This design was run with modified .lib files in place of the original ASAP7 PDK's. Gate delays, capacitances and power were changed (see the excerpt below), so these are not the results of the original ASAP7. The PDK's .lef, .gds and wire RC files are unchanged.

<file path="src/rtl/rg_sample_reader.sv">
// Ring-generator TRNG reader: warm-up, decimation, repetition/stuck-at screening, FWFT output FIFO.
// A passing sample shows on o_data the cycle after its sample edge; a full FIFO with no pop drops it (o_drop).
module rg_sample_reader #(
  parameter int DECIM      = 32,
  parameter int WARMUP     = 64,
  parameter int FIFO_DEPTH = 4,
  parameter int RCT_LIMIT  = 4
) (
  input  logic                        i_clk,
  input  logic                        i_rst,
  input  logic                        i_en,
  input  logic [31:0]                 i_rg_data,
  output logic [31:0]                 o_data,
  output logic                        o_valid,
  input  logic                        i_ready,
  output logic [$clog2(FIFO_DEPTH):0] o_level,
  output logic                        o_fault,
  output logic                        o_drop,
  input  logic                        i_clr_fault
);

  localparam int AW = $clog2(FIFO_DEPTH);
  localparam int WW = $clog2(WARMUP + 1);
  localparam int DW = $clog2(DECIM + 1);
  localparam int RW = $clog2(RCT_LIMIT + 1);

  typedef enum logic [1:0] {S_IDLE, S_WARMUP, S_RUN, S_FAULT} state_t;

  state_t          r_state;
  state_t          w_next;
  logic [WW-1:0]   r_wcnt;
  logic [DW-1:0]   r_dcnt;
  logic [31:0]     r_prev;
  logic            r_prev_valid;
  logic [RW-1:0]   r_rep_cnt;
  logic [31:0]     r_mem [FIFO_DEPTH];
  logic [AW:0]     r_wr_ptr;
  logic [AW:0]     r_rd_ptr;
  logic            r_drop;

  logic            w_sample;
  logic            w_fail;
  logic            w_rct_trip;
  logic            w_pop;
  logic            w_push;
  logic            w_full;
  logic            w_flush;
  logic [AW:0]     w_level;

  assign w_level    = r_wr_ptr - r_rd_ptr;
  // Depth is a power of two, so the extra pointer bit of the level is the full flag.
  assign w_full     = w_level[AW];
  assign w_sample   = (r_state == S_RUN) && i_en && (r_dcnt == DW'(DECIM - 1));
  assign w_fail     = (i_rg_data == 32'h0) || (r_prev_valid && (i_rg_data == r_prev));
  assign w_rct_trip = w_sample && w_fail && (r_rep_cnt == RW'(RCT_LIMIT - 1));
  assign w_pop      = o_valid && i_ready;
  assign w_push     = w_sample && !w_fail && (!w_full || w_pop);
  assign w_flush    = (w_next == S_FAULT);

  always_ff @(posedge i_clk or posedge i_rst) begin
    if (i_rst) r_state <= S_IDLE;
    else       r_state <= w_next;
  end

  always_comb begin
    w_next = r_state;
    case (r_state)
      S_IDLE:   if (i_en) w_next = S_WARMUP;
      S_WARMUP: if (!i_en) w_next = S_IDLE;
                else if (r_wcnt == WW'(WARMUP - 1)) w_next = S_RUN;
      S_RUN:    if (!i_en) w_next = S_IDLE;
                else if (w_rct_trip) w_next = S_FAULT;
      S_FAULT:  if (i_clr_fault) w_next = S_IDLE;
      default:  w_next = S_IDLE;
    endcase
  end

  always_comb begin
    o_fault = (r_state == S_FAULT);
    o_valid = (w_level != '0);
    o_level = w_level;
    o_data  = r_mem[r_rd_ptr[AW-1:0]];
    o_drop  = r_drop;
  end

  always_ff @(posedge i_clk or posedge i_rst) begin
    if (i_rst) begin
      r_wcnt <= '0;
      r_dcnt <= '0;
    end else begin
      if (r_state == S_WARMUP) r_wcnt <= r_wcnt + WW'(1);
      else                     r_wcnt <= '0;
      if (r_state != S_RUN || r_dcnt == DW'(DECIM - 1)) r_dcnt <= '0;
      else                                               r_dcnt <= r_dcnt + DW'(1);
    end
  end

  // Health history restarts whenever the sampler goes back to IDLE.
  always_ff @(posedge i_clk or posedge i_rst) begin
    if (i_rst) begin
      r_prev       <= '0;
      r_prev_valid <= 1'b0;
      r_rep_cnt    <= '0;
    end else if (w_next == S_IDLE) begin
      r_prev_valid <= 1'b0;
      r_rep_cnt    <= '0;
    end else if (w_sample) begin
      r_prev       <= i_rg_data;
      r_prev_valid <= 1'b1;
      r_rep_cnt    <= w_fail ? r_rep_cnt + RW'(1) : '0;
    end
  end

  always_ff @(posedge i_clk or posedge i_rst) begin
    if (i_rst) begin
      r_wr_ptr <= '0;
      r_rd_ptr <= '0;
      for (int i = 0; i < FIFO_DEPTH; i++) r_mem[i] <= '0;
    end else if (w_flush) begin
      r_wr_ptr <= '0;
      r_rd_ptr <= '0;
    end else begin
      if (w_push) begin
        r_mem[r_wr_ptr[AW-1:0]] <= i_rg_data;
        r_wr_ptr                <= r_wr_ptr + {{AW{1'b0}}, 1'b1};
      end
      if (w_pop) r_rd_ptr <= r_rd_ptr + {{AW{1'b0}}, 1'b1};
    end
  end

  always_ff @(posedge i_clk or posedge i_rst) begin
    if (i_rst)                               r_drop <= 1'b0;
    else if (i_clr_fault)                    r_drop <= 1'b0;
    else if (w_sample && !w_fail && !w_push) r_drop <= 1'b1;
  end

endmodule

</file>
<file path="config.mk">
export PLATFORM = asap7
export DESIGN_NAME = rg_sample_reader
export DESIGN_NICKNAME = d
export VERILOG_FILES = /design/src/rtl/rg_sample_reader.sv
export SDC_FILE = /design/constraint.sdc
export NUM_CORES = 1
export LEC_CHECK = 0
export ABC_CLOCK_PERIOD_IN_PS = 855
export BUFFER_PORTS_ARGS = -buffer_cell BUFx2_ASAP7_75t_R
export CAP_MARGIN = 15
export CORE_AREA = 1.5 1.5 26 26.2
export CORNER = TC
export CTS_BUF_LIST = BUFx2_ASAP7_75t_R BUFx4_ASAP7_75t_R BUFx8_ASAP7_75t_R
export DETAILED_ROUTE_END_ITERATION = 16
export DIE_AREA = 0 0 27.5 27.7
export GPL_ROUTABILITY_DRIVEN = 0
export GPL_TIMING_DRIVEN = 1
export PLACE_DENSITY = 0.53
export SYNTH_ARGS = -nofsm -noshare
export SYNTH_HDL_FRONTEND = slang
export SYNTH_SLANG_ARGS = --single-unit
export TC_NLDM_LIB_FILES = /design/modified/asap7sc7p5t_AO_RVT_TT_nldm_211120.lib /design/modified/asap7sc7p5t_INVBUF_RVT_TT_nldm_220122.lib /design/modified/asap7sc7p5t_OA_RVT_TT_nldm_211120.lib /design/modified/asap7sc7p5t_SIMPLE_RVT_TT_nldm_211120.lib /design/modified/asap7sc7p5t_SEQ_RVT_TT_nldm_220123.lib
export TNS_END_PERCENT = 20
</file>
<file path="constraint.sdc">
# times in ps, capacitances in fF
create_clock -name i_clk -period 855 [get_ports i_clk]
set_input_delay 85.5 -clock i_clk [delete_from_list [all_inputs] [get_ports i_clk]]
set_output_delay 85.5 -clock i_clk [all_outputs]
set_load 10 [all_outputs]
</file>
<file path="asap7_excerpts/config.mk">
# Some lines of asap7/config.mk
# A value set with ?= is a default, which the design's own settings replace.
export DONT_USE_CELLS          = *x1p*_ASAP7* *xp*_ASAP7*
export DONT_USE_CELLS          += SDF* ICG*
export IO_PLACER_H             ?= M4
export IO_PLACER_V             ?= M5
export PLACE_DENSITY ?= 0.60
export MIN_ROUTING_LAYER       ?= M2
export MIN_CLK_ROUTING_LAYER   ?= M4
export MAX_ROUTING_LAYER       ?= M7
</file>
<file path="asap7_excerpts/tech.lef">
# Some lines of asap7/lef/asap7_tech_1x_201209.lef
LAYER M2
  TYPE ROUTING ;
  DIRECTION HORIZONTAL ;
  WIDTH 0.018 ;
  PITCH 0.045 0.036 ;
END M2
LAYER M3
  TYPE ROUTING ;
  DIRECTION VERTICAL ;
  PITCH 0.036 ;
  WIDTH 0.018 ;
END M3
LAYER M4
  TYPE ROUTING ;
  DIRECTION HORIZONTAL ;
  PITCH 0.048 ;
  WIDTH 0.024 ;
END M4
LAYER M5
  TYPE ROUTING ;
  DIRECTION VERTICAL ;
  PITCH 0.048 ;
  WIDTH 0.024 ;
END M5
LAYER M6
  TYPE ROUTING ;
  DIRECTION HORIZONTAL ;
  PITCH 0.064 ;
  WIDTH 0.032 ;
END M6
LAYER M7
  TYPE ROUTING ;
  DIRECTION VERTICAL ;
  PITCH 0.064 ;
  WIDTH 0.032 ;
  TYPE ROUTING ;
  DIRECTION VERTICAL ;
END M7
# Some lines of asap7/lef/asap7sc7p5t_28_R_1x_220121a.lef
SITE asap7sc7p5t
  CLASS CORE ;
  SIZE 0.054 BY 0.270 ;
END asap7sc7p5t
</file>
<file path="asap7_excerpts/setRC.tcl">
# Some lines of asap7/setRC.tcl
# Resistance in kohm and capacitance in fF, per um of wire. Final timing uses extracted values instead.
set_layer_rc -layer M2 -resistance 4.62311E-02 -capacitance 1.84542E-01
set_layer_rc -layer M3 -resistance 3.63251E-02 -capacitance 1.53955E-01
set_layer_rc -layer M4 -resistance 2.03083E-02 -capacitance 1.89434E-01
set_layer_rc -layer M5 -resistance 1.93005E-02 -capacitance 1.71593E-01
set_layer_rc -layer M6 -resistance 1.18619E-02 -capacitance 1.76146E-01
set_layer_rc -layer M7 -resistance 1.25311E-02 -capacitance 1.47030E-01
set_wire_rc -signal -resistance 3.23151E-02 -capacitance 1.73323E-01
set_wire_rc -clock -resistance 5.13971E-02 -capacitance 1.44549E-01
</file>
<file path="asap7_excerpts/modified/cells.lib">
/* Modified .lib (not the original ASAP7 values) */
/* An excerpt, not the whole library; the values are the modified ones that the flow read. Cells:
   for some kinds of gate, the type with the most total area after synthesis of run 1. Some cells of
   the worst setup path after synthesis of run 1 are included. Some of that path's arcs have their
   delay table, with only the index points near the path's slews and loads. Where several tables fit
   an arc's edges, the slowest sets its delay; tables that set no delay on this path are left out.
   The other tables are samples, cut to their first index points. All files have the units and
   conditions of the first. Everything else is left out. */
/* /design/modified/asap7sc7p5t_AO_RVT_TT_nldm_211120.lib (modified) */
library (asap7sc7p5t_AO_RVT_TT_nldm_211120) {
  delay_model : table_lookup;
  capacitive_load_unit (1,ff);
  leakage_power_unit : "1pW";
  time_unit : "1ps";
  voltage_unit : "1V";
  nom_voltage : 0.7;
  lu_table_template (delay_template_7x7_x1) {
    variable_1 : input_net_transition;
    variable_2 : total_output_net_capacitance;
  }
  power_lut_template (power_template_7x7_x1) {
    variable_1 : input_transition_time;
    variable_2 : total_output_net_capacitance;
  }
  cell (AO21x1_ASAP7_75t_R) {
    area : 0.08748;
    leakage_power () {
      value : 151.666;
    }
    pin (Y) {
      direction : output;
      function : "(A1 * A2) + (B)";
      timing () {
        related_pin : "A1";
        timing_sense : positive_unate;
        timing_type : combinational;
        cell_rise (delay_template_7x7_x1) {
          index_1 ("5, 10, 20");
          index_2 ("0.72, 1.44, 2.88");
          values ( \
            "19.8576, 23.7552, 30.8374", \
            "21.1771, 25.0728, 32.1485", \
            "23.6008, 27.5006, 34.5908" \
          );
        }
      }
      internal_power () {
        related_pin : "B";
        when : "(!A1 * !A2)";
        rise_power (power_template_7x7_x1) {
          index_1 ("5, 10, 20");
          index_2 ("0.72, 1.44");
          values ( \
            "0.132404, 0.137715", \
            "0.126955, 0.131965", \
            "0.121615, 0.125838" \
          );
        }
      }
    }
    pin (A1) {
      direction : input;
      capacitance : 0.589387;
      rise_capacitance : 0.589387;
      fall_capacitance : 0.580328;
    }
    pin (A2) {
      direction : input;
      capacitance : 0.604221;
      rise_capacitance : 0.604221;
      fall_capacitance : 0.603787;
    }
    pin (B) {
      direction : input;
      capacitance : 0.604981;
      rise_capacitance : 0.598381;
      fall_capacitance : 0.604981;
    }
  }
}
/* /design/modified/asap7sc7p5t_INVBUF_RVT_TT_nldm_220122.lib (modified) */
library (asap7sc7p5t_INVBUF_RVT_TT_nldm_211120) {
  lu_table_template (delay_template_7x7_x1) {
    variable_1 : input_net_transition;
    variable_2 : total_output_net_capacitance;
  }
  cell (BUFx2_ASAP7_75t_R) {
    area : 0.0729;
    leakage_power () {
      value : 144.612;
    }
    pin (Y) {
      direction : output;
      function : "A";
      timing () {
        related_pin : "A";
        timing_sense : positive_unate;
        timing_type : combinational;
        cell_fall (delay_template_7x7_x1) {
          index_1 ("20, 40");
          index_2 ("1.44, 2.88, 5.76");
          values ( \
            "22.8809, 25.7463, 30.7349", \
            "29.0604, 32.0847, 37.1575" \
          );
        }
      }
    }
    pin (A) {
      direction : input;
      capacitance : 0.427423;
      rise_capacitance : 0.427423;
      fall_capacitance : 0.427384;
    }
  }
  cell (INVx1_ASAP7_75t_R) {
    area : 0.04374;
    leakage_power () {
      value : 88.5047;
    }
    pin (Y) {
      direction : output;
      function : "!A";
      timing () {
        related_pin : "A";
        timing_sense : negative_unate;
        timing_type : combinational;
        cell_rise (delay_template_7x7_x1) {
          index_1 ("20, 40");
          index_2 ("2.88, 5.76");
          values ( \
            "22.8578, 35.0541", \
            "30.495, 43.1589" \
          );
        }
      }
    }
    pin (A) {
      direction : input;
      capacitance : 0.471145;
      rise_capacitance : 0.471145;
      fall_capacitance : 0.470932;
    }
  }
}
/* /design/modified/asap7sc7p5t_OA_RVT_TT_nldm_211120.lib (modified) */
library (asap7sc7p5t_OA_RVT_TT_nldm_211120) {
  lu_table_template (delay_template_7x7_x1) {
    variable_1 : input_net_transition;
    variable_2 : total_output_net_capacitance;
  }
  power_lut_template (power_template_7x7_x1) {
    variable_1 : input_transition_time;
    variable_2 : total_output_net_capacitance;
  }
  cell (OA21x2_ASAP7_75t_R) {
    area : 0.10206;
    leakage_power () {
      value : 192.048;
    }
    pin (Y) {
      direction : output;
      function : "(A1 * B) + (A2 * B)";
      timing () {
        related_pin : "A1";
        timing_sense : positive_unate;
        timing_type : combinational;
        cell_rise (delay_template_7x7_x1) {
          index_1 ("5, 10");
          index_2 ("1.44, 2.88");
          values ( \
            "20.4039, 23.9713", \
            "21.8751, 25.4401" \
          );
        }
      }
      internal_power () {
        related_pin : "B";
        when : "(!A1 * A2)";
        rise_power (power_template_7x7_x1) {
          index_1 ("5, 10");
          index_2 ("1.44, 2.88");
          values ( \
            "0.159618, 0.167331", \
            "0.156215, 0.163696" \
          );
        }
      }
    }
    pin (A1) {
      direction : input;
      capacitance : 0.42156;
      rise_capacitance : 0.41583;
      fall_capacitance : 0.42156;
    }
    pin (A2) {
      direction : input;
      capacitance : 0.444517;
      rise_capacitance : 0.443782;
      fall_capacitance : 0.444517;
    }
    pin (B) {
      direction : input;
      capacitance : 0.435217;
      rise_capacitance : 0.435217;
      fall_capacitance : 0.429484;
    }
  }
}
/* /design/modified/asap7sc7p5t_SIMPLE_RVT_TT_nldm_211120.lib (modified) */
library (asap7sc7p5t_SIMPLE_RVT_TT_nldm_211120) {
  lu_table_template (delay_template_7x7_x1) {
    variable_1 : input_net_transition;
    variable_2 : total_output_net_capacitance;
  }
  cell (AND3x1_ASAP7_75t_R) {
    area : 0.08748;
    leakage_power () {
      value : 140.056;
    }
    pin (Y) {
      direction : output;
      function : "(A * B * C)";
    }
    pin (A) {
      direction : input;
      capacitance : 0.666423;
      rise_capacitance : 0.665685;
      fall_capacitance : 0.666423;
    }
    pin (B) {
      direction : input;
      capacitance : 0.624907;
      rise_capacitance : 0.624907;
      fall_capacitance : 0.611444;
    }
    pin (C) {
      direction : input;
      capacitance : 0.624088;
      rise_capacitance : 0.624088;
      fall_capacitance : 0.609383;
    }
  }
  cell (AND4x1_ASAP7_75t_R) {
    area : 0.10206;
    pin (Y) {
      direction : output;
      function : "(A * B * C * D)";
      timing () {
        related_pin : "D";
        timing_sense : positive_unate;
        timing_type : combinational;
        cell_rise (delay_template_7x7_x1) {
          index_1 ("80, 160");
          index_2 ("0.72, 1.44");
          values ( \
            "28.9241, 32.1404", \
            "33.2405, 36.5947" \
          );
        }
      }
    }
    pin (A) {
      direction : input;
      capacitance : 0.671921;
      rise_capacitance : 0.670613;
      fall_capacitance : 0.671921;
    }
    pin (B) {
      direction : input;
      capacitance : 0.624349;
      rise_capacitance : 0.624349;
      fall_capacitance : 0.611521;
    }
    pin (C) {
      direction : input;
      capacitance : 0.620714;
      rise_capacitance : 0.620714;
      fall_capacitance : 0.605782;
    }
    pin (D) {
      direction : input;
      capacitance : 0.64159;
      rise_capacitance : 0.64159;
      fall_capacitance : 0.626926;
    }
  }
  cell (FAx1_ASAP7_75t_R) {
    area : 0.20412;
    leakage_power () {
      value : 197.336;
    }
    pin (CON) {
      direction : output;
      function : "(!A * !B) + (!A * !CI) + (!B * !CI)";
    }
    pin (SN) {
      direction : output;
      function : "(A * B * !CI) + (A * !B * CI) + (!A * B * CI) + (!A * !B * !CI)";
      timing () {
        related_pin : "CI";
        timing_sense : positive_unate;
        timing_type : combinational;
        when : "(A * !B)";
        cell_rise (delay_template_7x7_x1) {
          index_1 ("5, 10");
          index_2 ("5.76, 11.52");
          values ( \
            "159.456, 290.572", \
            "161.491, 292.671" \
          );
        }
      }
    }
    pin (A) {
      direction : input;
      capacitance : 1.47984;
      rise_capacitance : 1.47686;
      fall_capacitance : 1.47984;
    }
    pin (B) {
      direction : input;
      capacitance : 1.61734;
      rise_capacitance : 1.61665;
      fall_capacitance : 1.61734;
    }
    pin (CI) {
      direction : input;
      capacitance : 1.21051;
      rise_capacitance : 1.20876;
      fall_capacitance : 1.21051;
    }
  }
  cell (NAND2x1_ASAP7_75t_R) {
    area : 0.08748;
    leakage_power () {
      value : 84.849;
    }
    pin (Y) {
      direction : output;
      function : "(!A) + (!B)";
      timing () {
        related_pin : "B";
        timing_sense : negative_unate;
        timing_type : combinational;
        cell_rise (delay_template_7x7_x1) {
          index_1 ("40, 80");
          index_2 ("5.76, 11.52, 23.04");
          values ( \
            "52.2703, 80.7523, 137.84", \
            "69.8531, 99.2361, 155.787" \
          );
        }
      }
    }
    pin (A) {
      direction : input;
      capacitance : 0.910968;
      rise_capacitance : 0.910968;
      fall_capacitance : 0.877653;
    }
    pin (B) {
      direction : input;
      capacitance : 0.911105;
      rise_capacitance : 0.909736;
      fall_capacitance : 0.911105;
    }
  }
  cell (NOR2x1_ASAP7_75t_R) {
    area : 0.08748;
    leakage_power () {
      value : 128.018;
    }
    pin (Y) {
      direction : output;
      function : "(!A * !B)";
      timing () {
        related_pin : "A";
        timing_sense : negative_unate;
        timing_type : combinational;
        cell_fall (delay_template_7x7_x1) {
          index_1 ("160, 320");
          index_2 ("0.72, 1.44, 2.88");
          values ( \
            "26.1452, 31.4803, 40.4989", \
            "35.8038, 42.9532, 55.0197" \
          );
        }
      }
    }
    pin (A) {
      direction : input;
      capacitance : 0.951292;
      rise_capacitance : 0.915556;
      fall_capacitance : 0.951292;
    }
    pin (B) {
      direction : input;
      capacitance : 0.966321;
      rise_capacitance : 0.966321;
      fall_capacitance : 0.963974;
    }
  }
  cell (OR3x1_ASAP7_75t_R) {
    area : 0.08748;
    leakage_power () {
      value : 91.8714;
    }
    pin (Y) {
      direction : output;
      function : "(A) + (B) + (C)";
      timing () {
        related_pin : "A";
        timing_sense : positive_unate;
        timing_type : combinational;
        cell_rise (delay_template_7x7_x1) {
          index_1 ("5, 10");
          index_2 ("0.72, 1.44, 2.88");
          values ( \
            "15.5665, 19.147, 25.9514", \
            "17.5271, 21.1008, 27.916" \
          );
        }
      }
    }
    pin (A) {
      direction : input;
      capacitance : 0.615169;
      rise_capacitance : 0.615169;
      fall_capacitance : 0.612988;
    }
    pin (B) {
      direction : input;
      capacitance : 0.575184;
      rise_capacitance : 0.563413;
      fall_capacitance : 0.575184;
    }
    pin (C) {
      direction : input;
      capacitance : 0.575482;
      rise_capacitance : 0.562612;
      fall_capacitance : 0.575482;
    }
  }
  cell (TIEHIx1_ASAP7_75t_R) {
    area : 0.04374;
    leakage_power () {
      value : 0.824223;
    }
    pin (H) {
      direction : output;
      function : "1";
    }
  }
  cell (XNOR2x1_ASAP7_75t_R) {
    area : 0.17496;
    leakage_power () {
      value : 285.788;
    }
    pin (Y) {
      direction : output;
      function : "(A * B) + (!A * !B)";
    }
    pin (A) {
      direction : input;
      capacitance : 1.29163;
      rise_capacitance : 1.26341;
      fall_capacitance : 1.29163;
    }
    pin (B) {
      direction : input;
      capacitance : 1.2889;
      rise_capacitance : 1.27962;
      fall_capacitance : 1.2889;
    }
  }
  cell (XNOR2x2_ASAP7_75t_R) {
    area : 0.16038;
    pin (Y) {
      direction : output;
      function : "(A * B) + (!A * !B)";
      timing () {
        related_pin : "B";
        timing_sense : positive_unate;
        timing_type : combinational;
        when : "A";
        cell_rise (delay_template_7x7_x1) {
          index_1 ("10, 20");
          index_2 ("1.44, 2.88");
          values ( \
            "28.6298, 33.155", \
            "32.5993, 37.0998" \
          );
        }
      }
    }
    pin (A) {
      direction : input;
      capacitance : 0.826757;
      rise_capacitance : 0.823134;
      fall_capacitance : 0.826757;
    }
    pin (B) {
      direction : input;
      capacitance : 0.799296;
      rise_capacitance : 0.799296;
      fall_capacitance : 0.710404;
    }
  }
}
/* /design/modified/asap7sc7p5t_SEQ_RVT_TT_nldm_220123.lib (modified) */
library (asap7sc7p5t_SEQ_RVT_TT_nldm_220123) {
  lu_table_template (delay_template_7x7) {
    variable_1 : input_net_transition;
    variable_2 : total_output_net_capacitance;
  }
  power_lut_template (passive_power_template_7x1) {
    variable_1 : input_transition_time;
  }
  cell (DFFASRHQNx1_ASAP7_75t_R) {
    area : 0.37908;
    leakage_power () {
      value : 461.688;
    }
    pin (QN) {
      direction : output;
      function : "IQN";
      timing () {
        related_pin : "CLK";
        timing_sense : non_unate;
        timing_type : rising_edge;
        cell_fall (delay_template_7x7) {
          index_1 ("5, 10, 20");
          index_2 ("0.72, 1.44");
          values ( \
            "70.1038, 77.8982", \
            "72.3973, 80.2096", \
            "76.8962, 84.7106" \
          );
        }
      }
    }
    pin (CLK) {
      direction : input;
      capacitance : 0.370319;
      rise_capacitance : 0.370319;
      fall_capacitance : 0.368877;
      internal_power () {
        when : "(!D * !RESETN * !SETN * !QN)";
        rise_power (passive_power_template_7x1) {
          index_1 ("5, 10, 20");
          values ( \
            "0.37382, 0.369751, 0.362919" \
          );
        }
      }
    }
    pin (D) {
      direction : input;
      capacitance : 0.449343;
      rise_capacitance : 0.449343;
      fall_capacitance : 0.447004;
    }
    pin (RESETN) {
      direction : input;
      capacitance : 0.591832;
      rise_capacitance : 0.591832;
      fall_capacitance : 0.589859;
    }
    pin (SETN) {
      direction : input;
      capacitance : 0.86356;
      rise_capacitance : 0.861792;
      fall_capacitance : 0.86356;
    }
    ff (IQN,IQNN) {
      clear : "!SETN";
      clocked_on : "CLK";
      next_state : "!D";
      preset : "!RESETN";
    }
  }
}
</file>
Results with the modified .lib:
# --- The excerpt's cells in the synthesized netlist of run 1 ---
synth_cells_by_type:
  columns: ["lib_cell", "count", "area_um2"]
  rows:
  - ["DFFASRHQNx1", 186, 70.509]
  - ["AO21x1", 196, 17.146]
  - ["OA21x2", 166, 16.942]
  - ["BUFx2", 211, 15.382]
  - ["NAND2x1", 76, 6.648]
  - ["INVx1", 145, 6.342]
  - ["NOR2x1", 40, 3.499]
  - ["XNOR2x1", 12, 2.100]
  - ["AND3x1", 19, 1.662]
  - ["XNOR2x2", 10, 1.604]
  - ["OR3x1", 17, 1.487]
  - ["AND4x1", 6, 0.612]
  - ["FAx1", 1, 0.204]
  - ["TIEHIx1", 1, 0.044]
  - ["types not in the excerpt (19)", 139, 15.980]
  - ["all cells", 1225, 160.161]

# --- Slew, load and delay along the worst setup path after synthesis of run 1 ---
# OpenSTA, ideal clock, no wires.
synth_launch:
  path_type: "flip-flop to flip-flop"
  launch_clock_arrival_ps: 0.0
synth_arcs:
  columns: ["lib_cell", "pins", "edges", "input_transition_ps", "fanout", "load_fF", "cell_delay_ps", "out_arrival_ps"]
  rows:
  - ["DFFASRHQNx1", "CLK -> QN", "rise -> fall", 0.0, 1, 0.43, 64.6, 64.6]
  - ["BUFx2", "A -> Y", "fall -> fall", 24.8, 9, 5.56, 31.9, 96.6]
  - ["INVx1", "A -> Y", "fall -> rise", 22.3, 8, 3.54, 26.5, 123.1]
  - ["BUFx2", "A -> Y", "rise -> rise", 37.9, 10, 3.31, 30.1, 153.3]
  - ["AND2x2", "A -> Y", "rise -> rise", 18.4, 1, 1.21, 16.7, 169.9]
  - ["FAx1", "CI -> SN", "rise -> rise", 9.1, 2, 10.92, 278.5, 448.5]
  - ["NOR2x1", "A -> Y", "rise -> fall", 373.1, 1, 0.91, 41.1, 489.5]
  - ["NAND2x1", "B -> Y", "fall -> rise", 47.1, 5, 12.91, 90.9, 580.5]
  - ["AND4x1", "D -> Y", "rise -> rise", 149.8, 1, 0.80, 33.1, 613.5]
  - ["XNOR2x2", "B -> Y", "rise -> rise", 12.9, 1, 0.59, 27.1, 640.7]
  - ["AND2x2", "B -> Y", "rise -> rise", 11.4, 1, 0.45, 14.2, 654.9]
synth_capture:
  arrival_ps: 654.9
  required_time_ps: 830.5
  setup_slack_ps: 175.6

Results with the modified .lib:
==> impl_metrics.ini, run 1 <==
[run_status]
run_status = finished with violations
violations_in_the_final_reports = max-slew violations

[power_and_ir_drop]
total_leakage_power_nw = 165
clockPowerShare_pct = 24.7
switchingPower_mw = 0.257
power.switching_fraction_pct = 37.9
intPower_mw = 0.422
power.share.combinational_pct = 41.4
pwr_density_cell_nw_per_um2 = 4100
ir_drop_uv = 1450
seqPwrFrac_pct = 33.9
report.power.total_mw = 0.679

[setup_path]
critPathCaptureType = register
crit_path_start_kind = register
worstReg2RegStart = r_prev[8]
critPathArrivalTime_ps = 670
critPathCapture = r_mem[113]
worst_setup_path_class = reg2reg
ff2ff_setup_slack_ps = 219
worst_r2r_endpoint = r_mem[113]
critPathMaxFanout = 134
reg2reg_depth = 7
req_time_crit_path_ps = 889
crit_path_start = r_prev[8]

[grt]
grt_start_max_net_pins = 135
global_route_overflow = 0
grt_usage_pct = 5.56
first_global_vias = 9135
wire_length_of_the_first_global_routing_pass_um = 5320

[sta]
setup_viol_count_final = 0
clock.fmax_mhz = 1570
setup_repair_after_global_routing_missed_its_margin = no
slew-limit-headroom_pct = -11.5
maxSlewViolCount = 46
post_layout_min_period_ps = 636
worst_pin_slew_ps = 357
layout_worst_path_cycle_share_pct = 74.4
final-hold-violation-count = 0
fin_worst_skew_ps = 4.39
tns_ps = 0

[clocking]
ctsLongestPathBuffers = 2
cts-resized-gates = 0
cts.htree.levels = 4
hold_bufs_inserted_after_cts = 0
cts_tree = built
clock_transition_at_the_registers_of_the_reported_paths_ps = 16
numCtsBuffers = 17
post_cts_repair_setup_buffers = 0
clkSinkCount = 186
worst_skew_pair.late_latency_ps = 60
root_buffer = BUFx8

[placement]
number_of_buffers_added_on_ports = 74
post-dp-hpwl_um = 2170
dp_cells = 1425

[floorplan]
dieArea_um2 = 762
rows = 91
design.core.area_um2 = 601
start_util_pct = 26.6
die_w_um = 27.5
ios = 75
chipHeight_um = 27.7

[yosys]
ys.flop_type = DFFASRHQNx1
yosys_synthesis_warning_count = 1
syn_area_um2 = 160
synth_top_cell_area_share_pct = 44.0
number_of_standard_cells_after_synthesis = 1225
ys_top_cells_by_area = DFFASRHQNx1 44%, AO21x1 11%, OA21x2 11%
async_flop_share_pct = 100
netlist.top_cell.by_area = DFFASRHQNx1
unique_cell_type_count_in_the_yosys_netlist = 33
ys_seq_elements = 186
syn-mean-instance-area_um2 = 0.131
yosysSeqAreaShare_pct = 44.0
synthMostInstantiatedCell = BUFx2
most_instantiated_cells_after_synthesis = 211 x BUFx2, 196 x AO21x1, 186 x DFFASRHQNx1

[drt]
ant_nets = 0
firstDrtPassIters = 4
wl_per_cell_um = 2.43
drt-total-wl_um = 3540
routed_via_density = 7.04
drt_iter0_drc = 205
vias = 10254
drt_drc_violations_left = 0

[cells_and_area]
diodes = 0
layout.area.seq_um2 = 70.5
fillerInstances = 2746
final_cell_count_no_fill = 1457
multiInputGateArea_um2 = 64.2
area_delta_synth_final_pct = 3.33
num-nets-final = 1302
final_layout_size_suffix_gt1_share_pct = 28.4

[run]
cap_violations = 0

[min_path]
holdCritPathClass = in2async
-- cells in the final DEF, fill, tap and decap left out, types with 2 or more instances in the layout --
master       netlist  final
INVx4              0      4
OA211x2           37     37
OAI21x1            5      5
XNOR2x1           12     12
AND4x2             2      2
INVx3              0      2
BUFx16f            0      2
TIEHIx1            1    186
OAI22x1            2      2
XNOR2x2           10     10
BUFx3             28      3
NOR2x1            40     40
AND2x2            12     12
BUFx2            211     77
AO221x1            2      2
AND3x1            19     19
INVx1            145    144
NAND2x2            4      4
NOR3x1             4      4
NAND2x1           76     76
AO21x1           196    196
OR3x1             17     17
OR4x1             11     11
DFFASRHQNx1      186    186
OR5x1              5      5
INVx2              0      2
AND4x1             6      6
OR2x2              5      5
OA21x2           166    166
BUFx6f             6      3
XOR2x2            11     11
BUFx8              0     20
-- state kept, by name, summed over array words and instances, names as in the netlist --
name and cells:
r_mem 128, o_drop 1, r_prev_valid 1, r_rep_cnt 3, r_state 2, r_wr_ptr 3
r_dcnt 6, r_rd_ptr 3, r_prev 32, r_wcnt 7
-- logic make-up after synthesis --
| group | Yosys count | synth area share, % |
|---|---|---|
| compound gates | 410 | 24.9 |
| xor+xnor | 33 | 3.41 |
| fa+ha+maj | 1 | 0.127 |
| buf+inv | 392 | 15.9 |
| flops | 186 | 44.0 |
| other cells | 1 | 0.0273 |
| simple gates | 202 | 11.7 |
-- worst max-delay path, cell delays in order, from the launching register on --
cell	delay (ps)
DFFASRHQNx1	92
XNOR2x1	38
OR4x1	55
OR3x1	49
OR4x1	65
BUFx6f	44
NAND2x2	160
OA21x2	47
-- per-stage QoR --
stage	hold slack (ps)	util [%]	worst slack [ps]	cell area, µm²
6_report	29.8	27.5	219	165
5_1_grt	30.3	27.5	214	165
4_1_cts	40.8	27.4	248	165
3_5_place_dp	80.7	26.7	231	161
3_3_place_gp	80.1	26.7	231	161
2_1_floorplan	78.3	-	176	168
-- power by group through the flow --
stage / Sequential (mW) / Clock, mW / Combinational (mW)
final: 0.230 / 0.168 / 0.281
after global routing: 0.230 / 0.180 / 0.293
after global placement: 0.236 / 0 / 0.281
after CTS: 0.230 / 0.172 / 0.282
after detailed placement: 0.236 / 0 / 0.281
after floorplan: 0.235 / 0 / 0.237
-- area by class of cell --
type	count	share of cell area [%]
Clock inverter	7	0.317
Clock buffer	23	2.25
Timing Repair Buffer	82	4.07
Multi-Input combinational cell	646	38.8
Tap cell	182	3.21
Sequential cell	186	42.6
Tie cell	186	4.92
Inverter	145	3.86
-- how the worst min path moves through the flow --
stage	cells after the start	slack [ps]	to
floorplan	2	78	r_dcnt[2]
global placement	2	80	r_wcnt[2]
detailed placement	2	81	r_dcnt[2]
CTS	3	41	o_drop
global route	2	30	r_mem[23]
finish	2	30	r_mem[27]
-- metal layers --
metal | track usage [%] | vias up | routed length [µm]
M1 | - | 3712 | -
M5 | 1.41 | 0 | 83
M3 | 11.0 | 477 | 1720
M2 | 12.9 | 5991 | 1440
M4 | 1.75 | 74 | 285
M6 | 0 | 0 | 0
M7 | 0 | - | 0
Power figures use the tool's default switching activity.
==> run 2, diff against run 1 <==
--- a/config.mk
+++ b/config.mk
@@ -5,14 +5,15 @@
 export SDC_FILE = /design/constraint.sdc
 export NUM_CORES = 1
 export LEC_CHECK = 0
-export ABC_CLOCK_PERIOD_IN_PS = 855
+export ABC_AREA = 1
+export ABC_CLOCK_PERIOD_IN_PS = 630
 export BUFFER_PORTS_ARGS = -buffer_cell BUFx2_ASAP7_75t_R
 export CAP_MARGIN = 15
-export CORE_AREA = 1.5 1.5 26 26.2
+export CORE_AREA = 1.5 1.5 26.8 27
 export CORNER = TC
 export CTS_BUF_LIST = BUFx2_ASAP7_75t_R BUFx4_ASAP7_75t_R BUFx8_ASAP7_75t_R
 export DETAILED_ROUTE_END_ITERATION = 16
-export DIE_AREA = 0 0 27.5 27.7
+export DIE_AREA = 0 0 28.3 28.5
 export GPL_ROUTABILITY_DRIVEN = 0
 export GPL_TIMING_DRIVEN = 1
 export PLACE_DENSITY = 0.53
==> constraint.sdc (replaced) <==
# times in ps, capacitances in fF
create_clock -name i_clk -period 630 [get_ports i_clk]
set_input_delay 63 -clock i_clk [delete_from_list [all_inputs] [get_ports i_clk]]
set_output_delay 63 -clock i_clk [all_outputs]
set_load 10 [all_outputs]
Results with the modified .lib:
==> run 2 against run 1 <==
  * The flow now finishes without violations
  * Synthesized area up 6.7%
  * Clock skew up 1.1 ps
  * Routed wire length increased by 10%
  * Highest routed layer unchanged
  * Count of clock-buffer cells in the layout is 5 lower
  * First-iteration DRC count shrank 5.9%
  * Clock power increased by 33%
  * Worst hold slack got worse by 14 ps
  * Register-to-register slack got worse by 81 ps
  * Sequential power rose by 69%
  * Die area grew 5.9%
  * Critical path type is now reg2out
  * Setup slack got worse by 91 ps
  * Combinational power rose by 99%
==> impl_metrics.ini, run 2 <==
[run_status]
run_status = completed

[drt]
drt_drc_violations_left = 0
ant_nets = 0
vias = 11341
drt-total-wl_um = 3900
wl_per_cell_um = 2.14
drt_iter0_drc = 193
routed_via_density = 6.23
firstDrtPassIters = 4

[yosys]
synthMostInstantiatedCell = NOR2x1
async_flop_share_pct = 100
syn_area_um2 = 171
most_instantiated_cells_after_synthesis = 398 x NOR2x1, 186 x DFFASRHQNx1, 167 x AND3x1
yosysSeqAreaShare_pct = 41.2
ys_top_cells_by_area = DFFASRHQNx1 41%, NOR2x1 20%, AND3x1 8.5%
netlist.top_cell.by_area = DFFASRHQNx1
synth_top_cell_area_share_pct = 41.2
unique_cell_type_count_in_the_yosys_netlist = 25
ys_seq_elements = 186
ys.flop_type = DFFASRHQNx1
syn-mean-instance-area_um2 = 0.124
number_of_standard_cells_after_synthesis = 1377
yosys_synthesis_warning_count = 1

[setup_path]
ff2ff_setup_slack_ps = 139
req_time_crit_path_ps = 567
critPathMaxFanout = 38
critPathCaptureType = output pin
crit_path_start_kind = register
critPathArrivalTime_ps = 439
reg2reg_depth = 11
worst_r2r_endpoint = r_mem[90]
worstReg2RegStart = r_wr_ptr[0]
worst_setup_path_class = reg2out

[grt]
global_route_overflow = 0
grt_start_max_net_pins = 131
wire_length_of_the_first_global_routing_pass_um = 5910
grt_usage_pct = 5.85
first_global_vias = 10476

[sta]
tns_ps = 0
worst_pin_slew_ps = 224
finalWorstSetupSlack_ps = 128
maxSlewViolCount = 0
slew-limit-headroom_pct = 30.0
fin_worst_hold_slack_ps = 15.5
clock.fmax_mhz = 1990
layout_worst_path_cycle_share_pct = 79.6
post_layout_min_period_ps = 502
setup_viol_count_final = 0
setup_repair_after_global_routing_missed_its_margin = no
fin_worst_skew_ps = 5.49
final-hold-violation-count = 0

[power_and_ir_drop]
ir_drop_uv = 1730
pwr_density_cell_nw_per_um2 = 6230
report.power.total_mw = 1.17
total_leakage_power_nw = 207

[floorplan]
dieArea_um2 = 807
design.core.area_um2 = 641
rows = 94
chipHeight_um = 28.5
start_util_pct = 26.7
die_w_um = 28.3
ios = 75

[clocking]
worst_skew_pair.late_latency_ps = 64
numCtsBuffers = 17
cts.htree.levels = 4
clkSinkCount = 186
clock_transition_at_the_registers_of_the_reported_paths_ps = 16
ctsLongestPathBuffers = 2
cts-resized-gates = 0
root_buffer = BUFx8
hold_bufs_inserted_after_cts = 0
post_cts_repair_setup_buffers = 0
cts_tree = built

[placement]
number_of_buffers_added_on_ports = 74
dp_cells = 1789
place_ws_ps = 145
post-dp-hpwl_um = 2570
placement.cell_area_um2 = 183

[cells_and_area]
final_layout_size_suffix_gt1_share_pct = 18.6
area_delta_synth_final_pct = 9.71
finish.utilization_pct = 29.2
commonest_cells_after_routing_fill_and_taps_aside = 397 x NOR2x1, 186 x DFFASRHQNx1, 186 x TIEHIx1
layout_commonest_cell = NOR2x1
largest_register_ff_count = 128
diodes = 0
layout.cell_area.non_filler_um2 = 188
fillerInstances = 3056
top_flop_regs = r_mem x128, r_prev x32, r_wcnt x7
num-nets-final = 1612
final_cell_count_no_fill = 1820
registers.top_by_ff_count = r_mem

[run]
cap_violations = 0

[min_path]
holdCritPathClass = in2async
run 2: changes by cell type after synthesis, sizes merged, moves of 8 or more:
cell	before	now
AND2	12	56
OR4	12	0
OA21	166	3
XNOR2	22	2
INV	145	206
OA211	37	1
NAND2	80	48
BUF	247	101
OAI21	5	13
AND3	19	167
OR3	17	2
NOR2	40	398
AO21	196	164
run 2: worst max-delay path by stage:
stage / startpoint / to / slack, ps
2_1_floorplan: r_rd_ptr[0] / r_rd_ptr[2] / -37
3_3_place_gp: r_wr_ptr[0] / r_mem[94] / 152
3_5_place_dp: r_wr_ptr[0] / r_mem[90] / 145
4_1_cts: r_rd_ptr[0] / o_data[31] / 128
5_1_grt: r_rd_ptr[0] / o_data[13] / 112
6_report: r_rd_ptr[0] / o_data[7] / 128
run 2: critical path: stages (launching register included):
cell and delay, ps:
DFFASRHQNx1 102, INVx2 69, BUFx6f 51, AO21x1 42, AO21x1 29, NAND2x1 21
BUFx2 40
run 2: logic make-up (layout without fill, tap and decap cells):
kind of cell | Yosys count | after routing | share of synthesized area [%]
compound gates | 182 | 182 | 9.59
simple gates | 692 | 692 | 36.0
fa+ha+maj | 1 | 1 | 0.119
xor+xnor | 8 | 8 | 0.750
other cells | 1 | 186 | 0.0256
buf+inv | 307 | 329 | 12.2
flops | 186 | 186 | 41.2
run 2: routing by layer:
layer  share of wire, %  track usage (%)  wire [µm]  vias up
M7                    0                0          0        -
M6                    0                0          0        0
M5                  3.2             1.95        123        0
M4                  6.5             1.62        254       81
M3                   47             11.0       1850      455
M2                   43             14.2       1680     6385
M1                    -                -          -     4420
run 2: power by group:
part | leakage (nW) | internal (mW) | switching, mW | total (mW)
Clock | 6.31 | 0.112 | 0.112 | 0.224
Sequential | 56.1 | 0.384 | 0.00379 | 0.388
Combinational | 144 | 0.208 | 0.349 | 0.558
run 2: final cells by class:
cell class	count	area [µm²]	area share [%]
multi-input combinational	883	79.6	42.4
clock inverter	11	1.11	0.591
tie	186	8.14	4.34
timing repair buffer	94	7.71	4.11
clock buffer	18	3.15	1.68
tap	236	6.88	3.67
sequential	186	70.5	37.6
inverter	206	10.5	5.59
==> run 3, diff against run 2 <==
--- a/config.mk
+++ b/config.mk
@@ -6,7 +6,7 @@
 export NUM_CORES = 1
 export LEC_CHECK = 0
 export ABC_AREA = 1
-export ABC_CLOCK_PERIOD_IN_PS = 630
+export ABC_CLOCK_PERIOD_IN_PS = 450
 export BUFFER_PORTS_ARGS = -buffer_cell BUFx2_ASAP7_75t_R
 export CAP_MARGIN = 15
 export CORE_AREA = 1.5 1.5 26.8 27
@@ -16,7 +16,7 @@
 export DIE_AREA = 0 0 28.3 28.5
 export GPL_ROUTABILITY_DRIVEN = 0
 export GPL_TIMING_DRIVEN = 1
-export PLACE_DENSITY = 0.53
+export PLACE_DENSITY = 0.54
 export SYNTH_ARGS = -nofsm -noshare
 export SYNTH_HDL_FRONTEND = slang
 export SYNTH_SLANG_ARGS = --single-unit
==> constraint.sdc (replaced) <==
# times in ps, capacitances in fF
create_clock -name i_clk -period 450 [get_ports i_clk]
set_input_delay 45 -clock i_clk [delete_from_list [all_inputs] [get_ports i_clk]]
set_output_delay 45 -clock i_clk [all_outputs]
set_load 10 [all_outputs]
Results with the modified .lib:
==> run 3 against run 2 <==
  * Core utilization increased by 0.39 points
  * Critical path depth shrank 1
  * Sequential share of layout area is 0.49 points lower
  * Worst hold slack got worse by 11 ps
  * Highest routed layer unchanged
  * Sequential power grew 40%
  * Critical endpoint unchanged
==> impl_metrics.ini, run 3 (synthesis results as in run 2) <==
[floorplan]
die_w_um = 28.3
start_util_pct = 26.7
dieArea_um2 = 807
ios = 75
rows = 94
chipHeight_um = 28.5
design.core.area_um2 = 641

[sta]
worst_pin_slew_ps = 209
setup_repair_after_global_routing_missed_its_margin = no
final-hold-violation-count = 0
setup_viol_count_final = 0
finalWorstSetupSlack_ps = 26.3
fin_worst_skew_ps = 8.40
post_layout_min_period_ps = 424
clock.fmax_mhz = 2360
slew-limit-headroom_pct = 34.6
maxSlewViolCount = 0
layout_worst_path_cycle_share_pct = 94.2

[cells_and_area]
multiInputGateArea_um2 = 79.6
num-nets-final = 1627
layout_commonest_cell = NOR2x1
top_flop_regs = r_mem x128, r_prev x32, r_wcnt x7
area_delta_synth_final_pct = 11.2
fillerInstances = 3084
final_cell_count_no_fill = 1838
diodes = 0
layout.area.seq_um2 = 70.5
final_layout_size_suffix_gt1_share_pct = 19.5
registers.top_by_ff_count = r_mem
largest_register_ff_count = 128
commonest_cells_after_routing_fill_and_taps_aside = 397 x NOR2x1, 186 x DFFASRHQNx1, 186 x TIEHIx1

[grt]
busiest_layer_in_global_routing = M2
grt_start_max_net_pins = 81
grt_usage_pct = 5.83
grt_use_m4_pct = 1.58
globalRoutem2Util_pct = 13.9
wire_length_of_the_first_global_routing_pass_um = 5950
global_route_overflow = 0
global_route.usage.m3_pct = 11.3
first_global_vias = 10871

[power_and_ir_drop]
total_leakage_power_nw = 211
report.power.total_mw = 1.66
pwr_density_cell_nw_per_um2 = 8740
ir_drop_uv = 3020

[run_status]
run_status = completed

[drt]
m3WireLength_um = 1830
wl_per_cell_um = 2.10
drt_iter0_drc = 258
drt_drc_violations_left = 0
vias = 11512
drt-total-wl_um = 3860
m4RoutedLength_um = 253
routed_via_density = 6.26
wl_m2_um = 1640
firstDrtPassIters = 4
ant_nets = 0

[placement]
place_ws_ps = 59.9
number_of_buffers_added_on_ports = 74
post-dp-hpwl_um = 2630
dp_cells = 1800

[clocking]
root_buffer = BUFx8
worst_skew_pair.late_latency_ps = 66
numCtsBuffers = 17
cts_tree = built
clkSinkCount = 186
cts.htree.levels = 4
ctsLongestPathBuffers = 2
clock_transition_at_the_registers_of_the_reported_paths_ps = 18

[min_path]
hold_depth = 4
holdCritPathClass = in2reg

[setup_path]
req_time_crit_path_ps = 405
critPathCaptureType = output pin
worst_setup_path_class = reg2out
crit_path_frequent_cell = AO21x1
ff2ff_setup_slack_ps = 51
critical_path.cell_chain = BUFx6f, AO21x1, AO21x1, NAND2x1, BUFx2
critPathArrivalTime_ps = 379
crit_path_start_kind = register
worstReg2RegStart = r_wr_ptr[0]
critPathMaxFanout = 65
critPathCapture = o_data[7]
buffer_and_inverter_count_on_the_worst_path = 2
critPathSlowestCell = DFFASRHQNx1
reg2reg_depth = 11
crit_path_start = r_rd_ptr[0]
timing.critical_path.max_delay_family = flip-flops
slowest_delay_ps = 104
timing.critical_path.depth = 5
worst_r2r_endpoint = r_mem[82]

[run]
cap_violations = 0
==> run 3: worst min-delay path by stage <==
stage / end / slack, ps / start
floorplan: o_drop / 51 / i_clr_fault
global placement: r_wcnt[2] / 61 / i_rst
detailed placement: r_wcnt[3] / 59 / i_rst
CTS: r_mem[47] / 1 / i_rg_data[15]
global route: r_mem[66] / 0.02 / i_rg_data[2]
finish: r_mem[40] / 5 / i_rg_data[8]
==> run 3: per-layer routing <==
layer,part of all wire (%),vias up
M1,-,4454
M2,43,6523
M3,48,467
M4,6.6,68
M5,3.3,0
M6,0,0
M7,0,-
==> run 3: per-stage QoR <==
step	instance area [µm²]	TNS (ps)	hold WS, ps	utilization, %
global placement	184	0	60.6	28.7
detailed placement	184	0	59.1	28.7
CTS	190	0	1.13	29.6
finish	190	0	4.53	29.6
floorplan	179	-863	50.8	-
global route	190	0	0.0179	29.6
==> run 3: repair_timing <==
action / in CTS / in global routing
setup buffers: 0 / 1
gates resized for setup: 2 / 2
pin swaps: 0 / 1
hold endpoints to repair: 35 / 4
endpoints found under the setup margin: 13 / 11
hold buffers: 3 / 2
==> run 3: where the power goes <==
part / internal, mW / total (mW) / switching (mW)
combinational: 0.297 / 0.786 / 0.489
sequential: 0.537 / 0.542 / 0.00524
clock: 0.166 / 0.333 / 0.168
==> run 3: area by class of cell <==
| cell class | count | area share, % |
|---|---|---|
| clock inverter | 13 | 1.13 |
| tap | 236 | 3.62 |
| clock buffer | 19 | 1.70 |
| multi-input combinational | 883 | 41.9 |
| timing repair buffer | 109 | 4.78 |
| sequential | 186 | 37.1 |
| tie | 186 | 4.28 |
| inverter | 206 | 5.52 |
==> run 3: worst reg2reg max path: stages (launching register included) <==
cell and delay, ps:
DFFASRHQNx1 80, INVx1 32, NOR2x2 14, FAx1 35, XNOR2x2 57, AND2x2 21, INVx1 23, AND3x1 46
BUFx3 45, NOR2x1 24, NOR2x1 11, INVx2 6
